**config.mk**
```make
export PLATFORM = ihp-sg13g2
export DESIGN_NAME = debug_reg_port
export DESIGN_NICKNAME = d
export VERILOG_FILES = /design/src/rtl/debug_reg_port.sv
export SDC_FILE = /design/constraint.sdc
export NUM_CORES = 1
export LEC_CHECK = 0
export BUFFER_PORTS_ARGS = -buffer_cell sg13g2_buf_2
export CAP_MARGIN = 15
export CORE_MARGIN = 25
export CORE_UTILIZATION = 51
export DETAILED_ROUTE_END_ITERATION = 16
export GPL_TIMING_DRIVEN = 0
export PLACE_DENSITY = 0.92
export SYNTH_ARGS = -nofsm -noshare
export SYNTH_HDL_FRONTEND = slang
export SYNTH_SLANG_ARGS = --single-unit
```
**constraint.sdc**
```tcl
create_clock -name clk -period 1.7 [get_ports clk]
set_input_delay 0.51 -clock clk [delete_from_list [all_inputs] [get_ports clk]]
set_output_delay 0.51 -clock clk [all_outputs]
set_load 0.05 [all_outputs]
```
**src/rtl/debug_reg_port.sv**
```systemverilog
// Debug register access unit: halts the core at an instruction boundary and
// serves host read/write commands to x0..x31 over a valid/ready handshake.
module debug_reg_port #(
   parameter int unsigned XLEN         = 32,
   parameter int unsigned AW           = 5,
   parameter int unsigned HALT_TIMEOUT = 16
) (
   input  logic            clk,
   input  logic            reset,
   input  logic            dbg_req_valid,
   output logic            dbg_req_ready,
   input  logic [1:0]      dbg_req_op,
   input  logic [AW-1:0]   dbg_req_addr,
   input  logic [XLEN-1:0] dbg_req_wdata,
   output logic            dbg_rsp_valid,
   input  logic            dbg_rsp_ready,
   output logic [XLEN-1:0] dbg_rsp_rdata,
   output logic            dbg_rsp_err,
   output logic            core_stall,
   input  logic            core_idle,
   output logic [AW-1:0]   rf_dbg_addr,
   input  logic [XLEN-1:0] rf_dbg_rdata,
   output logic            rf_dbg_we,
   output logic [XLEN-1:0] rf_dbg_wdata,
   output logic            halted
);
   localparam int unsigned TW = $clog2(HALT_TIMEOUT + 1);

   localparam logic [1:0] OP_READ   = 2'b00;
   localparam logic [1:0] OP_WRITE  = 2'b01;
   localparam logic [1:0] OP_HALT   = 2'b10;
   localparam logic [1:0] OP_RESUME = 2'b11;

   typedef enum logic [2:0] {
      S_RUNNING,
      S_HALTING,
      S_HALTED,
      S_ACCESS,
      S_RESP
   } state_e;

   state_e          state_q, state_d;
   logic [1:0]      op_q, op_d;
   logic [AW-1:0]   addr_q, addr_d;
   logic [XLEN-1:0] wdata_q, wdata_d;
   logic [TW-1:0]   tmo_q, tmo_d;
   logic            hret_q, hret_d;   // run state to return to after RESP: 1 = HALTED
   logic            ph_q, ph_d;       // ACCESS phase: 0 = address setup, 1 = RF cycle
   logic [XLEN-1:0] rdata_q, rdata_d;
   logic            err_q, err_d;
   logic            we_q, we_d;
   logic            ready_q, valid_q, stall_q, halted_q;
   logic            held_d, stall_d, req_fire;

   assign req_fire = dbg_req_valid & ready_q;

   // Next-state and response datapath
   always_comb begin
      state_d = state_q;
      op_d    = op_q;
      addr_d  = addr_q;
      wdata_d = wdata_q;
      tmo_d   = tmo_q;
      hret_d  = hret_q;
      ph_d    = ph_q;
      rdata_d = rdata_q;
      err_d   = err_q;
      we_d    = 1'b0;

      unique case (state_q)
         S_RUNNING, S_HALTED: begin
            if (req_fire) begin
               op_d    = dbg_req_op;
               addr_d  = dbg_req_addr;
               wdata_d = dbg_req_wdata;
               rdata_d = '0;
               err_d   = 1'b0;
               hret_d  = (state_q == S_HALTED);
               unique case (dbg_req_op)
                  OP_READ, OP_WRITE: begin
                     if (state_q == S_HALTED) begin
                        state_d = S_ACCESS;
                        ph_d    = 1'b0;
                     end else begin
                        state_d = S_RESP;
                        err_d   = 1'b1;
                     end
                  end
                  OP_HALT: begin
                     if (state_q == S_HALTED) begin
                        state_d = S_RESP;
                     end else begin
                        state_d = S_HALTING;
                        tmo_d   = '0;
                     end
                  end
                  OP_RESUME: begin
                     state_d = S_RESP;
                     hret_d  = 1'b0;
                  end
                  default: state_d = S_RESP;
               endcase
            end
         end
         S_HALTING: begin
            if (core_idle) begin
               state_d = S_RESP;
               hret_d  = 1'b1;
               tmo_d   = '0;
            end else if (tmo_q == TW'(HALT_TIMEOUT - 1)) begin
               state_d = S_RESP;
               hret_d  = 1'b0;
               err_d   = 1'b1;
               tmo_d   = '0;
            end else begin
               tmo_d = tmo_q + TW'(1);
            end
         end
         S_ACCESS: begin
            if (!ph_q) begin
               ph_d = 1'b1;
               we_d = (op_q == OP_WRITE) && (addr_q != '0);
            end else begin
               ph_d    = 1'b0;
               state_d = S_RESP;
               rdata_d = ((op_q == OP_READ) && (addr_q != '0)) ? rf_dbg_rdata : '0;
            end
         end
         S_RESP: begin
            if (dbg_rsp_ready) begin
               state_d = hret_q ? S_HALTED : S_RUNNING;
               rdata_d = '0;
               err_d   = 1'b0;
            end
         end
         default: state_d = S_RUNNING;
      endcase

      held_d  = (state_d == S_HALTED) ||
                (((state_d == S_ACCESS) || (state_d == S_RESP)) && hret_d);
      stall_d = held_d || (state_d == S_HALTING);
   end

   always_ff @(posedge clk) begin
      if (reset) begin
         state_q  <= S_RUNNING;
         op_q     <= '0;
         addr_q   <= '0;
         wdata_q  <= '0;
         tmo_q    <= '0;
         hret_q   <= 1'b0;
         ph_q     <= 1'b0;
         rdata_q  <= '0;
         err_q    <= 1'b0;
         we_q     <= 1'b0;
         ready_q  <= 1'b1;
         valid_q  <= 1'b0;
         stall_q  <= 1'b0;
         halted_q <= 1'b0;
      end else begin
         state_q  <= state_d;
         op_q     <= op_d;
         addr_q   <= addr_d;
         wdata_q  <= wdata_d;
         tmo_q    <= tmo_d;
         hret_q   <= hret_d;
         ph_q     <= ph_d;
         rdata_q  <= rdata_d;
         err_q    <= err_d;
         we_q     <= we_d;
         ready_q  <= (state_d == S_RUNNING) || (state_d == S_HALTED);
         valid_q  <= (state_d == S_RESP);
         stall_q  <= stall_d;
         halted_q <= held_d;
      end
   end

   assign dbg_req_ready = ready_q;
   assign dbg_rsp_valid = valid_q;
   assign dbg_rsp_rdata = rdata_q;
   assign dbg_rsp_err   = err_q;
   assign core_stall    = stall_q;
   assign halted        = halted_q;
   assign rf_dbg_addr   = addr_q;
   assign rf_dbg_wdata  = wdata_q;
   assign rf_dbg_we     = we_q;

endmodule

```
==> results.toml, run 1 <==
[status]
outcome = "complete, but fails checks"
violations = "max-fanout violations"

[detailed_routing]
ant_nets = 0
routedWlPerCell_um = 25.4
route.metal4.wl_um = 474
vias_per_cell = 5.17
wl_metal2_mm = 9.48
wl_metal3_mm = 7.36
drt_iter0_drc = 229
drt_wl_total_mm = 17.3
first_pass_iters = 4
num_vias = 3528
drc = 0

[finish]
fin_nets = 750
synthToLayoutAreaGrowth_pct = 37.4
diodes = 0
fin_cells = 682
fill_cells = 610
drive_above_1_share_pct = 25.8

[worst_setup_path]
endpoint_kind = "flip-flop"
worstPathCellList = "buf_1 -> buf_1 -> nor2_1 -> buf_1 -> buf_1 -> buf_1 -> buf_1 -> a22oi_1 -> a21oi_1"
cpPeakStageDelay_ns = 0.21
critPathRequiredTime_ns = 1.90
crit_type = "flip-flop to flip-flop"
cp_slowest_cell = "dfrbpq_1"
worstPathMaxFanout = 8
cp_common_cell = "buf_1"
cp.arrival_ns = 1.73
cp-start-kind = "flip-flop"

[die]
start_util_pct = 53.2
taps = 0
coreArea_mm2 = 0.0132
die_area_mm2 = 0.0280
die_y_um = 167
rows = 30
io_pins = 151
die_w_um = 167

[synthesis]
synthTopCellsByArea = "dfrbpq_1, nand2_1, a21oi_1"
syn_area_mm2 = 0.00703
yosysSeqAreaShare_pct = 59.9
synth-main-ff-cell = "dfrbpq_1"
yosysTopAreaCell = "dfrbpq_1"
ys_seq_elements = 86
yosysUniqueCellTypes = 27
yosysWarningCount = 1
yosysTopAreaCellShare_pct = 59.9
avgSynthCellArea_um2 = 17.8
synthesis.instances = 395

[sta]
clock_skew_ns = 0.00398
tightest_slew_ns = 0.315
rsz0062_at_grt = "no"
max_freq_mhz = 654
finalWorstPathRequiredPeriod_ns = 1.53
drv_slew = 0
finalSetupViolations = 0
fin_crit_sh_pct = 90.0
slew_headroom_pct = 87.4
hold_violations = 0
drv_fanout = 1
tns_ns = 0

[pwr]
leakage_nw = 283
vdd_ir_drop_max_v = 0.00540
finalPower_mw = 4.57
p_per_area_mw_per_mm2 = 473

[min_path]
hold_class = "flip-flop to flip-flop"

[grt]
grt_pass1_wl_mm = 26.0
grt_overflow = 0
antenna_found_initial = 0
grt_usage_pct = 8.28
grt_pass1_vias = 3609
grt_max_degree = 17

[cts]
clk_pin_slew_ns = 0.04
cts_max_level = 4
insertion_delay_ns = 0.33
cts_tree = "done"
cts.path.max_buffers = 2
cts_sinks = 86
root_buffer = "buf_4"
numCtsBuffers = 17

[flow_run]
cap_violations = 0

[place]
place_inst = 654
gp_congestion = 0.606
hpwl_mm = 14.5
port_buffers = 150
## report_power, final
group / switching (mW) / total [mW] / internal [mW]
Clock: 0.522 / 1.25 / 0.727
Combinational: 0.315 / 0.467 / 0.152
Sequential: 0.0262 / 2.86 / 2.83
## final cells by class
cell class / count / area (um2) / area share, %
Buffer: 26 / 240 / 2.48
Sequential cell: 86 / 4210 / 43.6
Clock buffer: 17 / 392 / 4.06
Multi-Input combinational cell: 274 / 2530 / 26.2
Timing Repair Buffer: 175 / 1560 / 16.1
Clock inverter: 10 / 54.4 / 0.563
Inverter: 8 / 43.5 / 0.451
Tie cell: 86 / 624 / 6.46
## worst max-delay path: cells and delay by family (launching register included)
kind / cells / cell delay, ns
AO/OA/AOI/OAI: 2 / 0.21
buffers and inverters: 6 / 0.89
flip-flops: 1 / 0.21
AND/OR/NAND/NOR: 1 / 0.08
## cell usage in the layout (no fill, tap or decap), drive strengths merged
cell    count
inv        18
and3        1
or3         2
nor2       13
or4         2
nand2      84
nand3       3
a21o       36
nor3        7
and2       33
tiehi      86
a21oi      58
o21ai       8
nor2b       6
a221oi      3
a22oi       5
nand3b      4
buf       218
nand2b      4
nand4       2
dfrbpq     86
nor4        1
or2         2
## worst paths after layout
kind / start / to / slack (ns) / depth (start not counted)
worst min register to register: tmo_q[4]$_SDFFE_PP0P_ / tmo_q[4]$_SDFFE_PP0P_ / 0.28 / 2
worst max-delay path: dbg_rsp_valid$_SDFF_PP0_ / dbg_rsp_valid$_SDFF_PP0_ / 0.17 / 9
worst max register to register: dbg_rsp_valid$_SDFF_PP0_ / dbg_rsp_valid$_SDFF_PP0_ / 0.17 / 9
worst min-delay path: tmo_q[4]$_SDFFE_PP0P_ / tmo_q[4]$_SDFFE_PP0P_ / 0.28 / 2
## registers in the layout, indices dropped and copies added (netlist names)
| name | flops |
|---|---|
| dbg_rsp_rdata | 32 |
| rf_dbg_wdata | 32 |
| rf_dbg_addr | 5 |
| tmo_q | 5 |
| op_q | 2 |
| state_q | 2 |
| core_stall | 1 |
| dbg_req_ready | 1 |
| dbg_rsp_err | 1 |
| dbg_rsp_valid | 1 |
| halted | 1 |
| hret_q | 1 |
| ph_q | 1 |
| rf_dbg_we | 1 |
## synth_stat cells (3+ instances only)
master	number
a22oi_1	5
nor2_1	13
nand2b_1	4
nor3_1	7
dfrbpq_1	86
a21o_1	36
nand2_1	84
inv_1	8
nand3_1	3
a221oi_1	3
nand3b_1	4
o21ai_1	8
buf_8	3
buf_1	22
a21oi_1	57
and2_1	33
nor2b_1	5
## cell families (layout without fill, tap and decap cells)
kind of cell	after synthesis	after routing	synth area share, %
and+or+nand+nor	164	164	19.5
AOI/OAI and AO/OA	110	110	16.5
DFF	86	86	59.9
buffers and inverters	34	236	4.03
other	1	86	0.103
## per-stage QoR
step	area, um2	hold WS, ns	utilization (%)	worst slack [ns]
global placement	9010	0.268	68.1	0.0738
detailed placement	9180	0.274	69.4	-0.156
floorplan	7650	0.254	-	0.275
finish	9660	0.283	73.0	0.170
CTS	9630	0.286	72.8	0.0252
global route	9660	0.300	73.0	0.0137
## layer usage
layer / share of wire [%] / track usage [%] / vias to the layer above
Metal5: 0 / 0 / -
Metal4: 2.7 / 0 / 0
Metal3: 43 / 12.4 / 97
Metal2: 55 / 21.7 / 1553
Metal1: - / - / 1878
## timing repair
action                                  CTS  global route
hold buffers                              0             0
endpoints found under the setup margin    0            24
resized for setup                         0             1
setup buffers                             0             1
No activity file was read; power rests on OpenSTA's default activity.
==> inputs of run 2 (changes only) <==
CTS_CLUSTER_DIAMETER = 80   (was not set)
clock period = 1.6 ns   (was 1.7 ns; I/O delays follow)
==> run 2 against run 1 <==
Against the previous run:
- fmax rose by 2.1%
- design area barely moved
- the flow still finishes with violations (max-fanout violations)
- largest power group unchanged
- register-to-register slack got worse by 0.07 ns
- utilization barely moved
- power rose by 6.3%
- global-route usage barely moved
- sequential share of layout area barely moved
==> results.toml, run 2 (same netlist as run 1, synthesis figures left out) <==
[status]
outcome = "complete, but fails checks"
violations = "max-fanout violations"

[detailed_routing]
drt_wl_total_mm = 17.3
ant_nets = 0
drc = 0
drt_iter0_drc = 238
num_vias = 3527
vias_per_cell = 5.17
first_pass_iters = 4
routedWlPerCell_um = 25.4

[finish]
diodes = 0
fin_util_pct = 73.1
mostFrequentLayoutCells = "buf_2, dfrbpq_1, tiehi"
drive_above_1_share_pct = 26.2
fin_cells = 682
fin_nets = 750
final_common_cell = "buf_2"
finish.instance_area_mm2 = 0.00967
synthToLayoutAreaGrowth_pct = 37.5

[worst_setup_path]
cp.arrival_ns = 1.71
timing.rr.start = "state_q[0]$_SDFF_PP0_"
cp_slowest_cell = "dfrbpq_1"
cp_common_cell = "buf_1"
endpoint_kind = "flip-flop"
worstPathCellList = "buf_1 -> buf_1 -> nand2_1 -> nor4_2 -> buf_8 -> buf_8 -> buf_1 -> a21o_1"
r2r_slack_ns = 0.10
r2r_end = "dbg_rsp_rdata[18]$_SDFFE_PP0P_"
cp-start-kind = "flip-flop"
critPathRequiredTime_ns = 1.81
worstPathMaxFanout = 8
cpPeakStageDelay_ns = 0.24
rr_worst_depth = 8
crit_type = "flip-flop to flip-flop"

[place]
gp_congestion = 0.606
hpwl_mm = 14.5
dpl-instance-area_mm2 = 0.00918
dp_worst_setup_slack_ns = -0.226
port_buffers = 150
place_inst = 654

[cts]
cts_tree = "done"
cts_max_level = 4
clk_pin_slew_ns = 0.03
cts-hold-fix-buffers = 0
cts_sinks = 86
numCtsBuffers = 17
insertion_delay_ns = 0.33
root_buffer = "buf_4"
cts.path.max_buffers = 2

[sta]
drv_fanout = 1
drv_slew = 0
rsz0062_at_grt = "no"
slew_headroom_pct = 87.3
worst_slack_ns = 0.102
hold_violations = 0
tns_ns = 0
tightest_slew_ns = 0.320
max_freq_mhz = 668
finalWorstPathRequiredPeriod_ns = 1.50
clock_skew_ns = 0.00459
fin_crit_sh_pct = 93.6
finalSetupViolations = 0
holdWs_ns = 0.284

[flow_run]
cap_violations = 0

[pwr]
vdd_ir_drop_max_v = 0.00574
p_per_area_mw_per_mm2 = 503
leakage_nw = 282
finalPower_mw = 4.86

[die]
io_pins = 151
rows = 30
die_y_um = 167
die_w_um = 167
coreArea_mm2 = 0.0132
taps = 0
die_area_mm2 = 0.0280
start_util_pct = 53.2

[grt]
grt_usage_pct = 8.27
antenna_found_initial = 0
grt_pass1_wl_mm = 26.0
grt_overflow = 0
grt_max_degree = 17
grt_pass1_vias = 3603

[min_path]
whs_path_depth = 2
hold_class = "flip-flop to flip-flop"
hp-start = "tmo_q[4]$_SDFFE_PP0P_"
min_to = "tmo_q[4]$_SDFFE_PP0P_"
## run 2: cell types whose count changed in the layout (fill, tap and decap cells not counted)
cell	change
buf_2	+3
buf_1	-3
## run 2: layout make-up
| type | count | area, um2 |
|---|---|---|
| clock inverter | 10 | 54.4 |
| multi-input combinational | 274 | 2530 |
| tie | 86 | 624 |
| timing repair buffer | 175 | 1560 |
| sequential | 86 | 4210 |
| clock buffer | 17 | 392 |
| buffer | 26 | 240 |
| inverter | 8 | 43.5 |
| fill | 610 | 3560 |
## run 2: how the worst max path moves through the flow
stage / startpoint / to / slack [ns] / depth (start not counted)
2_1_floorplan: dbg_req_valid / dbg_rsp_rdata[10]$_SDFFE_PP0P_ / 0.21 / 6
3_3_place_gp: dbg_req_valid / dbg_rsp_rdata[31]$_SDFFE_PP0P_ / 0.004 / 7
3_5_place_dp: dbg_req_valid / dbg_rsp_rdata[18]$_SDFFE_PP0P_ / -0.23 / 8
4_1_cts: dbg_rsp_valid$_SDFF_PP0_ / dbg_rsp_rdata[18]$_SDFFE_PP0P_ / 0.04 / 8
5_1_grt: state_q[0]$_SDFF_PP0_ / dbg_rsp_rdata[18]$_SDFFE_PP0P_ / 0.00003 / 8
6_report: state_q[0]$_SDFF_PP0_ / dbg_rsp_rdata[18]$_SDFFE_PP0P_ / 0.10 / 8
## run 2: worst max-delay path: cells and delay by family (launching register included)
family                 cells  cell delay [ns]
buffers and inverters      5             0.67
AND/OR/NAND/NOR            2             0.30
flip-flops                 1             0.24
AO/OA/AOI/OAI              1             0.16
## run 2: layer usage
layer / wire length (um) / vias to the layer above / GRT usage, %
Metal2: 9450 / 1542 / 21.7
Metal1: - / 1879 / -
Metal3: 7360 / 106 / 12.4
Metal4: 482 / 0 / 0
Metal5: 0 / - / 0
## run 2: timing repair
item                                    in CTS  in global routing
pin swaps                                    1                  0
setup buffers                                1                  0
resized for setup                            0                  4
endpoints found under the setup margin      24                 48
## run 2: power breakdown
part | internal [mW] | switching [mW]
logic | 0.163 | 0.334
registers | 3.01 | 0.0278
clock network | 0.772 | 0.553
